[src/rtl/zet_post_responder.sv]
// zet_post_responder
//   Wishbone classic slave terminating the BIOS POST-code ports 0x0080/0x0081
//   on the Zet switch's slave 1 interface. CPU writes to 0x80 are queued in a
//   small FIFO and drained through a valid/ready byte stream; port 0x81 reads
//   back FIFO status plus a sticky overflow flag. Ack latency is set by WAIT.
//
//   Optional feature macro: ZET_POST_IRQ_EN
//     defined   -> irq_o = registered (overflow | count >= THRESH)
//     undefined -> irq_o tied low, THRESH unused
module zet_post_responder #(
  parameter int DEPTH  = 16,  // FIFO entries, power of 2, 2..64
  parameter int WAIT   = 1,   // wait states before ack, 0..15
  parameter int THRESH = 8    // irq level threshold, 1..DEPTH
) (
  input  logic        wb_clk_i,
  input  logic        wb_rst_i,
  input  logic [15:0] wb_dat_i,
  output logic [15:0] wb_dat_o,
  input  logic [20:1] wb_adr_i,
  input  logic [1:0]  wb_sel_i,
  input  logic        wb_we_i,
  input  logic        wb_cyc_i,
  input  logic        wb_stb_i,
  output logic        wb_ack_o,
  output logic [7:0]  post_dat_o,
  output logic        post_vld_o,
  input  logic        post_rdy_i,
  output logic        irq_o
);

  localparam int          AW        = $clog2(DEPTH);
  localparam logic [14:0] PORT_WORD = 15'h0040;  // word address of 0x80/0x81

  typedef enum logic [1:0] {
    ST_IDLE,
    ST_WAIT,
    ST_ACK
  } state_t;

  // ---------------------------------------------------------------------------
  // State
  // ---------------------------------------------------------------------------
  state_t      state_q,     state_d;
  logic [3:0]  wait_cnt_q,  wait_cnt_d;
  logic [AW:0] wr_ptr_q,    wr_ptr_d;
  logic [AW:0] rd_ptr_q,    rd_ptr_d;
  logic [7:0]  last_code_q, last_code_d;
  logic        overflow_q,  overflow_d;
  logic        post_vld_q,  post_vld_d;
  logic [7:0]  post_dat_q,  post_dat_d;

  logic [7:0]  fifo_mem [DEPTH];

  // ---------------------------------------------------------------------------
  // Decode and FIFO status (all from pre-edge state)
  // ---------------------------------------------------------------------------
  logic        req;
  logic        hit;
  logic        commit;
  logic        wr_lo;
  logic        wr_hi;
  logic        fifo_empty;
  logic        fifo_full;
  logic        push;
  logic        drop;
  logic        pop;
  logic [AW:0] count_q;
  logic [AW:0] count_d;
  logic [6:0]  count_ext;
  logic [7:0]  status_byte;

  assign req    = wb_cyc_i & wb_stb_i;
  assign hit    = wb_adr_i[20] & (wb_adr_i[15:1] == PORT_WORD);
  // Side effects land on the edge that closes the single ACK cycle.
  assign commit = (state_q == ST_ACK) & req;
  assign wr_lo  = commit & hit & wb_we_i & wb_sel_i[0];
  assign wr_hi  = commit & hit & wb_we_i & wb_sel_i[1];

  assign fifo_empty = (wr_ptr_q == rd_ptr_q);
  assign fifo_full  = (wr_ptr_q[AW] != rd_ptr_q[AW]) &&
                      (wr_ptr_q[AW-1:0] == rd_ptr_q[AW-1:0]);
  assign count_q    = wr_ptr_q - rd_ptr_q;
  assign count_ext  = 7'(count_q);

  // A push against a full FIFO is lost even if a pop frees a slot that edge.
  assign push = wr_lo & ~fifo_full;
  assign drop = wr_lo &  fifo_full;
  // post_vld_q always mirrors "not empty", so pops never underflow.
  assign pop  = post_vld_q & post_rdy_i;

  assign status_byte = {count_ext[4:0], overflow_q, fifo_full, fifo_empty};

  // ---------------------------------------------------------------------------
  // Responder FSM: next state and wait counter
  // ---------------------------------------------------------------------------
  always_comb begin
    // NOTE: every signal gets a default first so no path leaves it unassigned
    // and synthesis never has to infer a latch.
    state_d    = state_q;
    wait_cnt_d = wait_cnt_q;
    unique case (state_q)
      ST_IDLE: begin
        if (req) begin
          if (WAIT == 0) begin
            state_d = ST_ACK;
          end else begin
            state_d    = ST_WAIT;
            wait_cnt_d = 4'(WAIT);
          end
        end
      end
      ST_WAIT: begin
        if (!req) begin
          state_d = ST_IDLE;  // master gave up: no ack, no side effect
        end else if (wait_cnt_q == 4'd1) begin
          state_d = ST_ACK;
        end else begin
          wait_cnt_d = wait_cnt_q - 4'd1;
        end
      end
      ST_ACK: begin
        state_d = ST_IDLE;  // forced idle cycle between back-to-back acks
      end
      default: begin
        state_d = ST_IDLE;
      end
    endcase
  end

  // ---------------------------------------------------------------------------
  // Register-side datapath: pointers, last code, overflow, stream head
  // ---------------------------------------------------------------------------
  always_comb begin
    wr_ptr_d    = wr_ptr_q + {{AW{1'b0}}, push};
    rd_ptr_d    = rd_ptr_q + {{AW{1'b0}}, pop};
    count_d     = wr_ptr_d - rd_ptr_d;

    last_code_d = last_code_q;
    if (wr_lo) begin
      last_code_d = wb_dat_i[7:0];  // recorded even when the push is dropped
    end

    overflow_d = overflow_q;
    if (drop) begin
      overflow_d = 1'b1;            // a new overflow wins over a clear
    end else if (wr_hi && wb_dat_i[10]) begin
      overflow_d = 1'b0;
    end

    post_vld_d = (count_d != '0);

    // The head register is reloaded every edge from the post-edge read pointer.
    // When this edge's push becomes the head, memory still holds the old byte,
    // so forward the write data instead.
    if (count_d == '0) begin
      post_dat_d = 8'h00;
    end else if (push && (wr_ptr_q[AW-1:0] == rd_ptr_d[AW-1:0])) begin
      post_dat_d = wb_dat_i[7:0];
    end else begin
      post_dat_d = fifo_mem[rd_ptr_d[AW-1:0]];
    end
  end

  // ---------------------------------------------------------------------------
  // Control and datapath registers
  // ---------------------------------------------------------------------------
  always_ff @(posedge wb_clk_i or posedge wb_rst_i) begin
    // NOTE: sequential state uses non-blocking assignment so every flop samples
    // pre-edge values regardless of statement order.
    if (wb_rst_i) begin
      state_q     <= ST_IDLE;
      wait_cnt_q  <= 4'd0;
      wr_ptr_q    <= '0;
      rd_ptr_q    <= '0;
      last_code_q <= 8'h00;
      overflow_q  <= 1'b0;
      post_vld_q  <= 1'b0;
      post_dat_q  <= 8'h00;
    end else begin
      state_q     <= state_d;
      wait_cnt_q  <= wait_cnt_d;
      wr_ptr_q    <= wr_ptr_d;
      rd_ptr_q    <= rd_ptr_d;
      last_code_q <= last_code_d;
      overflow_q  <= overflow_d;
      post_vld_q  <= post_vld_d;
      post_dat_q  <= post_dat_d;
    end
  end

  // FIFO storage write port
  always_ff @(posedge wb_clk_i) begin
    // NOTE: the storage array has no reset; resetting the pointers already
    // empties the FIFO, and an unreset array maps onto plain RAM cells.
    if (push) begin
      fifo_mem[wr_ptr_q[AW-1:0]] <= wb_dat_i[7:0];
    end
  end

  // ---------------------------------------------------------------------------
  // Wishbone read data and ack: driven only during ACK, zero elsewhere
  // ---------------------------------------------------------------------------
  always_comb begin
    wb_dat_o = 16'h0000;
    if ((state_q == ST_ACK) && hit && !wb_we_i) begin
      if (wb_sel_i[0]) wb_dat_o[7:0]  = last_code_q;
      if (wb_sel_i[1]) wb_dat_o[15:8] = status_byte;
    end
  end

  assign wb_ack_o   = (state_q == ST_ACK);
  assign post_vld_o = post_vld_q;
  assign post_dat_o = post_dat_q;

  // ---------------------------------------------------------------------------
  // Optional level interrupt
  // ---------------------------------------------------------------------------
`ifdef ZET_POST_IRQ_EN
  logic irq_q, irq_d;

  // Interrupt follows the registered FIFO state, one cycle behind it
  always_comb begin
    irq_d = overflow_q | (count_ext >= 7'(THRESH));
  end

  // Interrupt register
  always_ff @(posedge wb_clk_i or posedge wb_rst_i) begin
    if (wb_rst_i) begin
      irq_q <= 1'b0;
    end else begin
      irq_q <= irq_d;
    end
  end

  assign irq_o = irq_q;

  logic unused_ok;
  assign unused_ok = ^{wb_adr_i[19:16], wb_dat_i[15:11], wb_dat_i[9:8], count_ext[6:5]};
`else
  assign irq_o = 1'b0;

  logic unused_ok;
  assign unused_ok = ^{wb_adr_i[19:16], wb_dat_i[15:11], wb_dat_i[9:8], count_ext[6:5],
                       7'(THRESH)};
`endif

endmodule

[config.mk]
export PLATFORM = ihp-sg13g2
export DESIGN_NAME = zet_post_responder
export DESIGN_NICKNAME = d
export VERILOG_FILES = /design/src/rtl/zet_post_responder.sv
export SDC_FILE = /design/constraint.sdc
export NUM_CORES = 1
export LEC_CHECK = 0
export ABC_AREA = 1
export BUFFER_PORTS_ARGS = -buffer_cell sg13g2_buf_4
export CORE_MARGIN = 24
export CORE_UTILIZATION = 60
export DETAILED_ROUTE_END_ITERATION = 16
export PLACE_DENSITY = 0.82
export SYNTH_ARGS = -nofsm -noshare
export SYNTH_HDL_FRONTEND = slang
export SYNTH_SLANG_ARGS = --single-unit
[constraint.sdc]
create_clock -name wb_clk_i -period 2.12 [get_ports wb_clk_i]
set_input_delay 0.106 -clock wb_clk_i [delete_from_list [all_inputs] [get_ports wb_clk_i]]
set_output_delay 0.106 -clock wb_clk_i [all_outputs]
set_load 0.05 [all_outputs]
[ihp-sg13g2_excerpts/config.mk]
# From ihp-sg13g2/config.mk (excerpt)
# The design's config.mk overrides what is set with ?=.
export DONT_USE_CELLS += \
sg13g2_lgcp_1 \
sg13g2_sighold \
sg13g2_slgcp_1 \
sg13g2_dfrbp_2
export MIN_ROUTING_LAYER    ?= Metal2
export MAX_ROUTING_LAYER    ?= Metal5
[ihp-sg13g2_excerpts/tech.lef]
# From ihp-sg13g2/lef/sg13g2_tech.lef (excerpt)
LAYER Metal2
  TYPE ROUTING ;
  DIRECTION VERTICAL ;
  PITCH 0.48 ;
  WIDTH 0.20 ;
END Metal2
LAYER Metal3
  TYPE ROUTING ;
  DIRECTION HORIZONTAL ;
  PITCH 0.42 ;
  WIDTH 0.20 ;
END Metal3
LAYER Metal4
  TYPE ROUTING ;
  DIRECTION VERTICAL ;
  PITCH 0.48 ;
  WIDTH 0.20 ;
END Metal4
LAYER Metal5
  TYPE ROUTING ;
  DIRECTION HORIZONTAL ;
  PITCH 0.42 ;
  WIDTH 0.20 ;
END Metal5
# From ihp-sg13g2/lef/sg13g2_stdcell.lef (excerpt)
SITE CoreSite
  CLASS CORE ;
  SIZE 0.48 BY 3.78 ;
END CoreSite
[ihp-sg13g2_excerpts/setRC.tcl]
# From ihp-sg13g2/setRC.tcl (excerpt)
# kohm/um and pF/um, for estimates until the routed wires are extracted.
set_layer_rc -layer Metal2 -resistance 2.53519E-03 -capacitance 1.69121E-04
set_layer_rc -layer Metal3 -resistance 1.54329E-03 -capacitance 1.82832E-04
set_layer_rc -layer Metal4 -resistance 6.31424E-04 -capacitance 1.66454E-04
set_layer_rc -layer Metal5 -resistance 6.84051E-04 -capacitance 8.57431E-05
set_wire_rc -signal -resistance 2.07259E-03 -capacitance 1.73072E-04
set_wire_rc -clock -resistance 2.48603E-03 -capacitance 1.44812E-04
[ihp-sg13g2_excerpts/cells.lib]
/* An excerpt, not the whole library; the values are those that the flow read. Cells: for some kinds
   of gate, the type with the most instances after synthesis (run 1). Some cells of the worst setup
   path after synthesis (run 1) are included. Delay tables are given for some arcs of that path.
   Everything else is left out. */
/* ihp-sg13g2/lib/sg13g2_stdcell_typ_1p20V_25C.lib */
library (sg13g2_stdcell_typ_1p20V_25C) {
  delay_model : table_lookup;
  capacitive_load_unit (1,pf);
  leakage_power_unit : "1pW";
  time_unit : "1ns";
  voltage_unit : "1V";
  nom_temperature : 25;
  nom_voltage : 1.2;
  operating_conditions (sg13g2_stdcell_typ_1p20V_25C) {
    process : 1;
    temperature : 25;
    voltage : 1.2;
  }
  lu_table_template (TIMING_DELAY_7x7ds1) {
    variable_1 : input_net_transition;
    variable_2 : total_output_net_capacitance;
  }
  cell (sg13g2_buf_8) {
    area : 23.5872;
    pin (X) {
      direction : "output";
      function : "A";
      timing () {
        related_pin : "A";
        timing_sense : positive_unate;
        timing_type : combinational;
        cell_rise (TIMING_DELAY_7x7ds1) {
          index_1 ("0.0186, 0.0966, 0.174, 0.3294, 0.6408, 1.263, 2.5074");
          index_2 ("0.001, 0.1872, 0.312, 0.5184, 0.864, 1.44, 2.4");
          values ( \
            "0.0558704, 0.128711, 0.172578, 0.244419, 0.365035, 0.565099, 0.898737", \
            "0.0936785, 0.167695, 0.211413, 0.283443, 0.403843, 0.604508, 0.938082", \
            "0.118276, 0.194256, 0.23788, 0.309986, 0.430223, 0.630608, 0.964049", \
            "0.153844, 0.234287, 0.277558, 0.348997, 0.468887, 0.668695, 1.00243", \
            "0.202884, 0.292883, 0.335451, 0.406911, 0.526009, 0.725633, 1.05896", \
            "0.269509, 0.377137, 0.419155, 0.489546, 0.608051, 0.806617, 1.13888", \
            "0.359444, 0.487487, 0.536873, 0.606497, 0.725066, 0.923544, 1.25452" \
          );
        }
      }
    }
    pin (A) {
      direction : "input";
      capacitance : 0.00856578;
    }
  }
  cell (sg13g2_dfrbpq_1) {
    area : 48.9888;
    cell_leakage_power : 510.516;
    pin (Q) {
      direction : "output";
      function : "IQ";
    }
    pin (CLK) {
      direction : "input";
      capacitance : 0.00276968;
    }
    pin (D) {
      direction : "input";
      capacitance : 0.00141962;
    }
    pin (RESET_B) {
      direction : "input";
      capacitance : 0.00508666;
    }
    ff (IQ,IQN) {
      clear : "RESET_B'";
      clocked_on : "CLK";
      next_state : "D";
    }
  }
  cell (sg13g2_nand2_1) {
    area : 7.2576;
    cell_leakage_power : 81.2456;
    pin (Y) {
      direction : "output";
      function : "!(A*B)";
    }
    pin (A) {
      direction : "input";
      capacitance : 0.00288593;
    }
    pin (B) {
      direction : "input";
      capacitance : 0.00297812;
    }
  }
  cell (sg13g2_nor2b_2) {
    area : 12.7008;
    pin (Y) {
      direction : "output";
      function : "!(A+!B_N)";
      timing () {
        related_pin : "A";
        timing_sense : negative_unate;
        timing_type : combinational;
        cell_rise (TIMING_DELAY_7x7ds1) {
          index_1 ("0.0186, 0.0966, 0.174, 0.3294, 0.6408, 1.263, 2.5074");
          index_2 ("0.001, 0.0468, 0.078, 0.1296, 0.216, 0.36, 0.6");
          values ( \
            "0.0307219, 0.166918, 0.257092, 0.405377, 0.653767, 1.06762, 1.75655", \
            "0.0513053, 0.202243, 0.292557, 0.441398, 0.690123, 1.10406, 1.79484", \
            "0.0617032, 0.235822, 0.327424, 0.476224, 0.724669, 1.13937, 1.82792", \
            "0.0761514, 0.293664, 0.394833, 0.548381, 0.797729, 1.21153, 1.90119", \
            "0.0947806, 0.380969, 0.505954, 0.681406, 0.944173, 1.36145, 2.05083", \
            "0.118572, 0.500238, 0.662401, 0.883606, 1.19224, 1.64553, 2.34493", \
            "0.148311, 0.654464, 0.874507, 1.16672, 1.56439, 2.11179, 2.89584" \
          );
        }
      }
    }
    pin (A) {
      direction : "input";
      capacitance : 0.00567165;
    }
    pin (B_N) {
      direction : "input";
      capacitance : 0.00268047;
    }
  }
  cell (sg13g2_o21ai_1) {
    area : 9.072;
    cell_leakage_power : 126.64;
    pin (Y) {
      direction : "output";
      function : "!((A1+A2)*B1)";
    }
    pin (A1) {
      direction : "input";
      capacitance : 0.00337155;
    }
    pin (A2) {
      direction : "input";
      capacitance : 0.0033406;
    }
    pin (B1) {
      direction : "input";
      capacitance : 0.00320963;
    }
  }
  cell (sg13g2_xor2_1) {
    area : 14.5152;
    pin (X) {
      direction : "output";
      function : "(A^B)";
      timing () {
        related_pin : "B";
        timing_sense : non_unate;
        timing_type : combinational;
        cell_rise (TIMING_DELAY_7x7ds1) {
          index_1 ("0.0186, 0.0966, 0.174, 0.3294, 0.6408, 1.263, 2.5074");
          index_2 ("0.001, 0.0234, 0.039, 0.0648, 0.108, 0.18, 0.3");
          values ( \
            "0.0503842, 0.183117, 0.273298, 0.42212, 0.670837, 1.08611, 1.77777", \
            "0.0767082, 0.215298, 0.305925, 0.455268, 0.704626, 1.11947, 1.81107", \
            "0.0917659, 0.242442, 0.334193, 0.483548, 0.733268, 1.14924, 1.83965", \
            "0.110112, 0.290423, 0.388171, 0.540913, 0.791505, 1.20698, 1.89884", \
            "0.129515, 0.36617, 0.480128, 0.647618, 0.907891, 1.32669, 2.01918", \
            "0.146347, 0.473285, 0.617567, 0.817638, 1.10967, 1.55317, 2.25524", \
            "0.167825, 0.612529, 0.808798, 1.06911, 1.42587, 1.9389, 2.69711" \
          );
        }
      }
    }
    pin (A) {
      direction : "input";
      capacitance : 0.00574527;
    }
    pin (B) {
      direction : "input";
      capacitance : 0.00513561;
    }
  }
}
== Cells and area after synthesis (run 1), for the excerpt's cell types ==
{| class="wikitable"
|+ Instances and area
! library cell !! count !! area of all instances (um^2)
|-
| nand2_1 || 195 || 1415.2
|-
| dfrbpq_1 || 162 || 7936.2
|-
| o21ai_1 || 150 || 1360.8
|-
| buf_8 || 4 || 94.3
|-
| xor2_1 || 4 || 58.1
|-
| nor2b_2 || 2 || 25.4
|-
| other types (21) || 479 || 4214.8
|-
| all cells || 996 || 15104.8
|}

== Cell delays on the worst setup path before layout (run 1) ==
OpenSTA, ideal clock, no wires.

* Kind: reg-to-reg
* Launch clock arrival: 0.0000 ns

{| class="wikitable"
|+ Arc by arc
! library cell !! arc !! edges !! input slew (ns) !! output load (pF) !! arc delay (ns) !! arrival at the output (ns)
|-
| dfrbpq_1 || CLK to Q || rise to rise || 0.0000 || 0.0088 || 0.1700 || 0.1700
|-
| inv_2 || A to Y || rise to fall || 0.0470 || 0.0055 || 0.0298 || 0.1998
|-
| nor2_2 || B to Y || fall to rise || 0.0196 || 0.0527 || 0.1852 || 0.3850
|-
| nor2b_2 || B_N to Y || rise to rise || 0.2316 || 0.0124 || 0.1898 || 0.5748
|-
| nand3_1 || B to Y || rise to fall || 0.0731 || 0.0076 || 0.1132 || 0.6879
|-
| nor3_2 || C to Y || fall to rise || 0.0935 || 0.0087 || 0.1045 || 0.7924
|-
| buf_8 || A to X || rise to rise || 0.1008 || 0.0257 || 0.1048 || 0.8972
|-
| nand3_1 || A to Y || rise to fall || 0.0300 || 0.0138 || 0.1266 || 1.0238
|-
| nor2b_2 || A to Y || fall to rise || 0.1380 || 0.0087 || 0.0844 || 1.1082
|-
| buf_8 || A to X || rise to rise || 0.0731 || 0.0253 || 0.0919 || 1.2001
|-
| nand2_1 || A to Y || rise to fall || 0.0285 || 0.0079 || 0.0627 || 1.2628
|-
| xor2_1 || B to X || fall to rise || 0.0578 || 0.0023 || 0.0715 || 1.3343
|-
| nor2b_1 || B_N to Y || rise to rise || 0.0540 || 0.0027 || 0.0969 || 1.4312
|-
| buf_2 || A to X || rise to rise || 0.0436 || 0.0268 || 0.1078 || 1.5390
|-
| a21oi_1 || A1 to Y || rise to fall || 0.0658 || 0.0014 || 0.0591 || 1.5981
|}

* Data arrival time: 1.5981 ns
* Data required time: 1.9957 ns
* Setup slack: 0.3976 ns

==> results of run 1 <==
## stage by stage
step | hold WS [ns] | util (%) | std cells | power, W | instance area, um^2
2_1_floorplan | 0.205 | - | 1123 | 0.00634 | 16000
3_3_place_gp | 0.274 | 69.0 | 1215 | 0.00712 | 17000
3_5_place_dp | 0.277 | 69.0 | 1215 | 0.00716 | 17000
4_1_cts | 0.0199 | 75.9 | 1277 | 0.0104 | 18600
5_1_grt | 0.0367 | 76.1 | 1280 | 0.0109 | 18700
6_report | 0.0522 | 76.1 | 1280 | 0.0105 | 18700
## power breakdown
part | switching, W | total (W) | internal, W
combinational | 0.00187 | 0.00284 | 0.000968
clock | 0.00101 | 0.00325 | 0.00224
sequential | 0.0000675 | 0.00441 | 0.00434
## cell families (layout without fill, tap and decap cells)
family                    count (synthesis)  after routing  synth area share (%)
and+or+nand+nor                         518            518                  28.9
other                                     2            129                0.0961
buffers and inverters                   121            278                  6.27
xor gates and xnor gates                 16             16                  1.54
AOI/OAI and AO/OA                       177            177                  10.7
DFF                                     162            162                  52.5
## final cells by class
class                           instances  area share, %
Timing Repair Buffer                  168           9.38
Sequential cell                       162           42.5
Tie cell                              129           5.01
Clock inverter                          2         0.0583
Inverter                               59           1.74
Clock buffer                           49           8.05
Multi-Input combinational cell        711           33.3
## sequential cells by signal, indices dropped and copies added, names as in the netlist
name,cells
wr_ptr_q,5
post_vld_o,1
rd_ptr_q,5
wait_cnt_q,4
overflow_q,1
fifo_mem,128
last_code_q,8
state_q,2
post_dat_o,8
## worst max-delay path, delay by kind of cell (launching register included)
kind	cells	cell delay [ns]
simple gates	10	0.98
buf+inv	4	0.45
flops	1	0.25
compound gates	1	0.13
## synth_stat cells, drive strengths merged
master	instances	area, um^2
buf	62	622
nand4	2	21.8
nand3	118	1070
nor3	12	123
inv	59	325
a21o	1	12.7
nor2b	8	79.8
a22oi	1	10.8
xnor2	12	174
tielo	1	7.26
dfrbpq	162	7940
xor2	4	58.1
nand2b	97	880
nor2	57	435
tiehi	1	7.26
a21oi	25	227
nand2	212	1600
o21ai	150	1360
nand3b	12	152
## repair_timing
action                                  CTS  global route
hold buffers                             11             0
setup buffers                             0             3
hold endpoints to repair                 19             0
resized for setup                         0             2
endpoints found under the setup margin    0             7
## how the worst max path moves through the flow
stage                                 from                  endpoint  slack (ns)  depth (start not counted)
floorplan           state_q[1]$_DFFE_PP0P_   post_dat_o[0]$_DFF_PP0_        0.40                         14
global placement      post_vld_o$_DFF_PP0_   post_dat_o[3]$_DFF_PP0_        0.23                         15
detailed placement   rd_ptr_q[2]$_DFF_PP0_   post_dat_o[4]$_DFF_PP0_        0.20                         13
CTS                   post_vld_o$_DFF_PP0_   post_dat_o[3]$_DFF_PP0_        0.18                         15
global route         rd_ptr_q[2]$_DFF_PP0_  fifo_mem[6][4]$_DFFE_PP_        0.01                         11
finish               rd_ptr_q[2]$_DFF_PP0_   post_dat_o[4]$_DFF_PP0_        0.19                         15
## layer usage
layer / GRT usage, % / up-vias
Metal1: - / 3821
Metal2: 25.1 / 3352
Metal3: 15.7 / 210
Metal4: 0.468 / 0
Metal5: 0 / -
==> results by group, run 1 <==
Logic synthesis
  – #FFs+latches synth: 162
  – Mean post-synth cell area: 15.2 um^2
  – Library cells used by synthesis: 27
  – Mapped Area: 15100 um^2
  – Sequential area share after synthesis: a little over half
  – Synth warn: 1
  – Synthesized instance count: 996

Routing
  – Initial DRT Pass Iterations: 4
  – Top sig layer: Metal4
  – WL/cell: 24.8 um
  – Via-per-instance ratio: between 5 and 6
  – First DRT Iteration DRCs: 430
  – Metal2 Wirelength: 16300 um
  – WL Metal4: 1440 um
  – Post-route ant nets: 0
  – Remaining DRCs: 0
  – WL final: 31800 um
  – Vias: 7383
  – WL Metal3: 14100 um

Clock tree
  – Clk root buf: buf_8
  – Worst-skew pair later-pin latency: 0.37 ns
  – CTS Buf Count: 49
  – CTS tree: done
  – # clock sinks: between 150 and 200
  – H-tree lvl count: 5
  – Max Root-Sink Buffers: 3
  – Clock transition at path regs: roughly 0.030 ns

Setup path
  – Register-to-register setup slack: roughly 0.19 ns
  – Critical path cell sequence: inv_1 > nor2_1 > nor2_2 > nand2_1 > nor3_2 > inv_2 > nand3_1 > nor2b_2 > buf_2 > nand2_2 > nand2_2 > nand3_1 > nand2_2 > buf_1 > a21oi_1
  – Crit start category: flop
  – Worst reg-to-reg path cell count: 15
  – CP peak stage delay: about 0.25 ns
  – CP max FO: 8
  – CP Class: reg -> reg
  – Req. time, crit path: 2.35 ns
  – Worst r2r dst: post_dat_o[4]$_DFF_PP0_
  – Reg2reg start: rd_ptr_q[2]$_DFF_PP0_
  – Setup crit end kind: flop
  – Critical Path AT: 2.16 ns
  – Most used cell, CP: nand2_2
  – Slowest-stage cell, CP: dfrbpq_1

STA
  – Fmax: 519 MHz
  – Crit path time final: 1.93 ns
  – Setup TNS: 0 ns
  – Worst-Margin Slew: 0.351 ns
  – Final Hold Fails: 0
  – RSZ-0062 raised after global routing: false
  – Worst clock skew: 0.00605 ns
  – Setup violations, final: 0
  – Slew headroom: 86.0%
  – Final worst-path cycle share: between 90 and 100%
  – Pins over their fanout limit: 1
  – Slew Viols, Final: 0
  – Worst setup margin: 0.193 ns

Layout
  – Fillers: 1068
  – # nets final: 1324
  – Commonest non-fill, non-tap cells in the layout: nand2_1 (194), dfrbpq_1 (162), o21ai_1 (150)
  – Register Area: 7940 um^2
  – Most common cell after layout, fill and taps aside: nand2_1
  – Proportion of layout cells with a drive suffix above 1: 11.2%
  – Multi-input logic area: 6210 um^2
  – Number of antenna diodes: 0
  – Area Overhead vs Synth: 23.6%

Die
  – Initial Util: 61.5%
  – Core area: 24500 um^2
  – Die W: 207 um
  – Die Height: approximately 210 um
  – Die Area: between 40000 and 50000 um^2
  – # Taps: 0
  – Cell Rows: 41
  – IO Pins: just over 70

Global route
  – Number of global-route vias before repair: between 7k and 8k
  – All-Layer GR Usage: between 10% and 20%
  – First-pass GRT wire length: a little under 50000 um
  – Largest net degree at the start of global routing: 17
  – Global route overflow: 0
  – Initial antenna violation count: 0

Worst hold path
  – Worst hold path class: in -> reg
  – WHS Endpoint: wait_cnt_q[0]$_DFFE_PP0P_
  – Hold_sp: wb_cyc_i
  – WHS Path Cells: 5

Pwr
  – PD cells: 562 nW/um^2
  – Max VDD drop: ~8 mV
  – Leakage: 493 nW

Status
  – Failing checks: fanout limit
  – Outcome: complete, but fails checks

Place
  – DP HPWL: around 24000 um
  – GPL Wtd Cong: 0.600
  – DP Worst Slack: 0.197 ns
  – Port Buffers: 58

Job
  – Count of max-cap constraint violations: 0
Note: power is estimated with default switching activity, not from simulation.
==> run 2, diff against run 1 <==
- PLACE_DENSITY: 0.82 -> 0.85
==> results by group, run 2 (synthesized netlist as in run 1, its figures left out) <==
Place
  – Post-Place Cells: 1220
  – DP Worst Slack: between 0.2 and 0.3 ns
  – DP HPWL: 23000 um
  – Port Buffers: 58
  – GPL Wtd Cong: 0.598

Clock tree
  – H-tree lvl count: 5
  – # clock sinks: 162
  – Max Root-Sink Buffers: 3
  – Worst-skew pair later-pin latency: a little under 0.4 ns
  – CTS tree: done
  – Clock transition at path regs: 0.03 ns
  – CTS Buf Count: 49
  – Clk root buf: buf_8

Global route
  – Metal4 global-route usage: 0.708%
  – All-Layer GR Usage: between 10% and 20%
  – Metal3 Usage GRT: 15.6%
  – Global route overflow: 0
  – Metal2 GRT Util: 26.8%
  – Number of global-route vias before repair: between 7k and 8k
  – GR peak layer: Metal2
  – Initial antenna violation count: 0
  – First-pass GRT wire length: 51100 um
  – Largest net degree at the start of global routing: 17

Setup path
  – Crit start category: flop
  – Setup crit end kind: flop
  – Req. time, crit path: 2.36 ns
  – Register-to-register setup slack: 0.20 ns
  – CP Class: reg -> reg
  – Critical Path AT: 2.17 ns
  – CP max FO: 8

Layout
  – # nets final: ~1.3k
  – Proportion of layout cells with a drive suffix above 1: 11.3%
  – Fillers: between 900 and 1k
  – Commonest non-fill, non-tap cells in the layout: nand2_1 (194), dfrbpq_1 (162), o21ai_1 (150)
  – Largest register FFs: 128
  – Number of antenna diodes: 0
  – Area Overhead vs Synth: 24.0%
  – Most common cell after layout, fill and taps aside: nand2_1
  – Final core occ: between 70 and 80%
  – Filler-free cell count of the finished design: 1288

Pwr
  – Sequential share of power: 41.6%
  – Gate power share: 27.4%
  – Max VDD drop: roughly 12 mV
  – Power share of the clock group: 31.0%
  – Net switching power: between 0.003 and 0.004 W
  – Leakage: 504 nW
  – PD cells: 566 nW/um^2
  – Sw frac: around 28%
  – Internal power: between 0.007 and 0.008 W

Routing
  – First DRT Iteration DRCs: 490
  – WL final: 33300 um
  – Remaining DRCs: 0
  – Vias: 7754
  – Via-per-instance ratio: roughly 6
  – Initial DRT Pass Iterations: 4
  – WL/cell: 25.8 um
  – Post-route ant nets: 0

STA
  – Slew Viols, Final: 0
  – RSZ-0062 raised after global routing: false
  – Setup TNS: 0 ns
  – Fmax: 520 MHz
  – Worst setup margin: 0.195 ns
  – Worst clock skew: 0.0323 ns
  – Final Hold Fails: 0
  – Final worst-path cycle share: 90.8%
  – Crit path time final: 1.92 ns
  – Setup violations, final: 0
  – Pins over their fanout limit: 1
  – Worst-Margin Slew: 0.346 ns
  – Slew headroom: 86.2%

Die
  – # Taps: 0
  – Die Height: around 210 um
  – Initial Util: 61.5%
  – Die W: 207 um
  – Core area: 24500 um^2
  – Cell Rows: 41
  – Die Area: between 40000 and 50000 um^2
  – IO Pins: around 70

Worst hold path
  – Worst hold path class: in -> async

Job
  – Count of max-cap constraint violations: 0

Status
  – Failing checks: fanout limit
  – Outcome: complete, but fails checks
[run 2: critical path, cell delays in order (launching register included)]
cell and delay (ns):
dfrbpq_1 0.26, inv_1 0.10, nor2_1 0.11, nor2_2 0.08, nand2_1 0.07, nor3_2 0.07
inv_2 0.07, nand3_1 0.18, nor2b_2 0.17, buf_1 0.11, nand3_1 0.10, nand3_1 0.11
nand2_2 0.07, buf_1 0.14, a21oi_1 0.14
[run 2: repair_timing]
| item | 4_1_cts | 5_1_grt |
|---|---|---|
| hold endpoints to repair | 12 | 0 |
| setup buffers | 0 | 7 |
| resized for setup | 0 | 4 |
| hold buffers | 10 | 0 |
| setup endpoints to repair | 0 | 14 |
[run 2: power groups by stage]
stage	Clock, W	Combinational, W	Sequential [W]
CTS	0.00326	0.00280	0.00441
global route	0.00344	0.00322	0.00442
global placement	0	0.00269	0.00443
floorplan	0	0.00180	0.00454
finish	0.00329	0.00290	0.00441
detailed placement	0	0.00274	0.00444
[run 2: final timing paths]
kind                                               start  depth (start not counted)                          to
worst min-delay path                            wb_rst_i                          2  last_code_q[0]$_DFFE_PP0P_
min in group wb_clk_i                           wb_cyc_i                          5      state_q[1]$_DFFE_PP0P_
worst min register to register  fifo_mem[2][2]$_DFFE_PP_                          2    fifo_mem[2][2]$_DFFE_PP_
worst max-delay path               rd_ptr_q[2]$_DFF_PP0_                         14     post_dat_o[1]$_DFF_PP0_
max in group asynchronous                       wb_rst_i                          4       wr_ptr_q[3]$_DFF_PP0_
worst max register to register     rd_ptr_q[2]$_DFF_PP0_                         14     post_dat_o[1]$_DFF_PP0_
[run 2: per-stage QoR]
step	hold slack [ns]	area (um^2)	total power, W
floorplan	0.205	16000	0.00634
finish	0.0551	18700	0.0106
global placement	0.274	17000	0.00712
global route	0.0138	18700	0.0111
detailed placement	0.278	17000	0.00718
CTS	0.0508	18700	0.0105
[run 2: final cells by class]
class / instances / area, um^2 / area share, %
flip-flops and latches: 162 / 7940 / 42.4
multi-input cells: 711 / 6220 / 33.2
repair buffers: 176 / 1800 / 9.61
clock buffers: 49 / 1500 / 8.03
tie cells: 129 / 936 / 5.00
inverters: 59 / 325 / 1.73
clock inverters: 2 / 10.9 / 0.0581
[run 2: layer usage]
metal	wire length, um	up-vias	part of all wire (%)
Metal5	27	-	0.081
Metal4	2290	6	6.9
Metal3	14000	338	42
Metal2	17000	3565	51
Metal1	-	3845	-
==> run 3, diff against run 2 <==
- BUFFER_PORTS_ARGS: -buffer_cell sg13g2_buf_4 -> -buffer_cell sg13g2_buf_2
==> results by group, run 3 (synthesized netlist as in run 1, its figures left out) <==
Status
  – Outcome: complete, but fails checks
  – Failing checks: fanout limit

Global route
  – Metal4 global-route usage: 0.645%
  – Global route overflow: 0
  – GR peak layer: Metal2
  – Metal2 GRT Util: about a quarter
  – Metal3 Usage GRT: around 16%
  – All-Layer GR Usage: 10.1%
  – First-pass GRT wire length: 49400 um
  – Number of global-route vias before repair: 7461
  – Largest net degree at the start of global routing: 17
  – Initial antenna violation count: 0

Die
  – Cell Rows: just over 40
  – Die Area: 42700 um^2
  – IO Pins: 71
  – # Taps: 0
  – Die Height: 207 um
  – Core area: about 25000 um^2
  – Initial Util: 61.5%
  – Die W: 207 um

STA
  – Worst clock skew: 0.00608 ns
  – Slew headroom: 87.5%
  – Crit path time final: approximately 2.0 ns
  – Final Hold Fails: 0
  – Slew Viols, Final: 0
  – Worst-Margin Slew: 0.314 ns
  – Setup violations, final: 0
  – Setup TNS: 0 ns
  – Fmax: 494 MHz
  – Final worst-path cycle share: 95.4%
  – Pins over their fanout limit: 1

Layout
  – Area Overhead vs Synth: 21.9%
  – Largest register FFs: 128
  – Fillers: 1043
  – Filler-free cell count of the finished design: 1281
  – # nets final: roughly 1.3k
  – Commonest non-fill, non-tap cells in the layout: nand2_1 (194), dfrbpq_1 (162), o21ai_1 (150)
  – Number of antenna diodes: 0
  – Final core occ: between 70% and 80%
  – Proportion of layout cells with a drive suffix above 1: a little under an eighth
  – Most common cell after layout, fill and taps aside: nand2_1

Routing
  – WL Metal4: 2640 um
  – WL/cell: 25.2 um
  – Post-route ant nets: 0
  – Via-per-instance ratio: 6.03
  – Initial DRT Pass Iterations: 5
  – First DRT Iteration DRCs: 657
  – WL Metal3: roughly 14000 um
  – WL final: about 32000 um
  – Metal2 Wirelength: approximately 16000 um
  – Remaining DRCs: 0
  – Vias: 7724

Clock tree
  – Worst-skew pair later-pin latency: ~0.37 ns
  – CTS Buf Count: 49
  – Clk root buf: buf_8
  – Clock transition at path regs: 0.03 ns
  – H-tree lvl count: 5
  – # clock sinks: 162
  – CTS tree: done
  – Max Root-Sink Buffers: 3

Setup path
  – Crit start category: flop
  – CP peak stage delay: 0.26 ns
  – Critical path cell sequence: inv_1 > nor2_1 > nor2_2 > nand2_1 > nor3_2 > inv_2 > nand3_1 > nor2b_2 > buf_2 > nand2_2 > nand2_2 > nand3_1 > nand2_2 > buf_1 > a21oi_1
  – Req. time, crit path: 2.35 ns
  – Setup crit end kind: flop
  – Critical Path AT: 2.26 ns
  – Slowest-stage cell, CP: dfrbpq_1
  – CP max FO: 8
  – Most used cell, CP: nand2_2
  – CP Class: reg -> reg

Place
  – DP HPWL: 22600 um
  – Port Buffers: 58
  – GPL Wtd Cong: 0.592
  – Post-Place Cells: 1215

Pwr
  – Leakage: 509 nW
  – Max VDD drop: 8.71 mV
  – PD cells: approximately 570 nW/um^2

Job
  – Count of max-cap constraint violations: 0

Worst hold path
  – Worst hold path class: in -> reg
## run 3: cell types whose count changed in the layout (fill, tap and decap cells not counted)
cell | previous run | this run
buf_1 | 102 | 89
buf_2 | 6 | 66
buf_4 | 58 | 3
buf_8 | 33 | 34
inv_1 | 59 | 58
inv_2 | 2 | 3
nor2_1 | 51 | 50
nor2_2 | 6 | 7
## run 3: layer usage
metal | up-vias | part of all wire, %
Metal1 | 3822 | -
Metal3 | 360 | 43
Metal5 | - | 0.29
Metal2 | 3531 | 48
Metal4 | 11 | 8.2
## run 3: worst max-delay path, delay by kind of cell, from the launching register on
family	cells	cell delay (ns)
compound gates	1	0.13
flops	1	0.26
simple gates	10	1.04
buf+inv	4	0.45
## run 3: timing repair
item | 4_1_cts | 5_1_grt
hold buffers | 10 | 0
gates resized for setup | 0 | 6
setup buffers | 0 | 5
hold endpoints to repair | 12 | 0
endpoints found under the setup margin | 0 | 33
## run 3: final timing paths
| kind | startpoint | to | slack (ns) | cells after the start |
|---|---|---|---|---|
| max in group asynchronous | wb_rst_i | rd_ptr_q[3]$_DFF_PP0_ | 1.42 | 4 |
| min in group asynchronous | wb_rst_i | last_code_q[5]$_DFFE_PP0P_ | 0.14 | 2 |
| max reg2reg | wr_ptr_q[2]$_DFF_PP0_ | post_dat_o[1]$_DFF_PP0_ | 0.1 | 15 |
| min reg2reg | fifo_mem[5][3]$_DFFE_PP_ | fifo_mem[5][3]$_DFFE_PP_ | 0.28 | 2 |
| max | wr_ptr_q[2]$_DFF_PP0_ | post_dat_o[1]$_DFF_PP0_ | 0.1 | 15 |
| min | wb_cyc_i | state_q[1]$_DFFE_PP0P_ | 0.05 | 5 |
## run 3: area by class of cell
cell class | instances | area, um^2 | share of cell area [%]
inverters | 59 | 327 | 1.77
multi-input cells | 711 | 6230 | 33.8
flip-flops and latches | 162 | 7940 | 43.1
clock buffers | 49 | 1500 | 8.17
repair buffers | 169 | 1480 | 8.01
tie cells | 129 | 936 | 5.08
clock inverters | 2 | 10.9 | 0.0591
## run 3: stage by stage
stage / setup WS (ns) / hold slack [ns] / instance area (um^2) / power [W]
after floorplan: 0.398 / 0.205 / 16000 / 0.00634
after global placement: 0.345 / 0.275 / 16700 / 0.00711
after detailed placement: 0.232 / 0.279 / 16700 / 0.00715
after CTS: 0.179 / 0.00732 / 18400 / 0.0105
after global routing: -0.000836 / 0.0610 / 18400 / 0.0110
final: 0.0973 / 0.0532 / 18400 / 0.0106
## run 3: power breakdown
group,switching [W],internal [W]
combinational,0.00192,0.000983
sequential,0.0000661,0.00434
clock,0.00103,0.00224
total,0.00302,0.00756
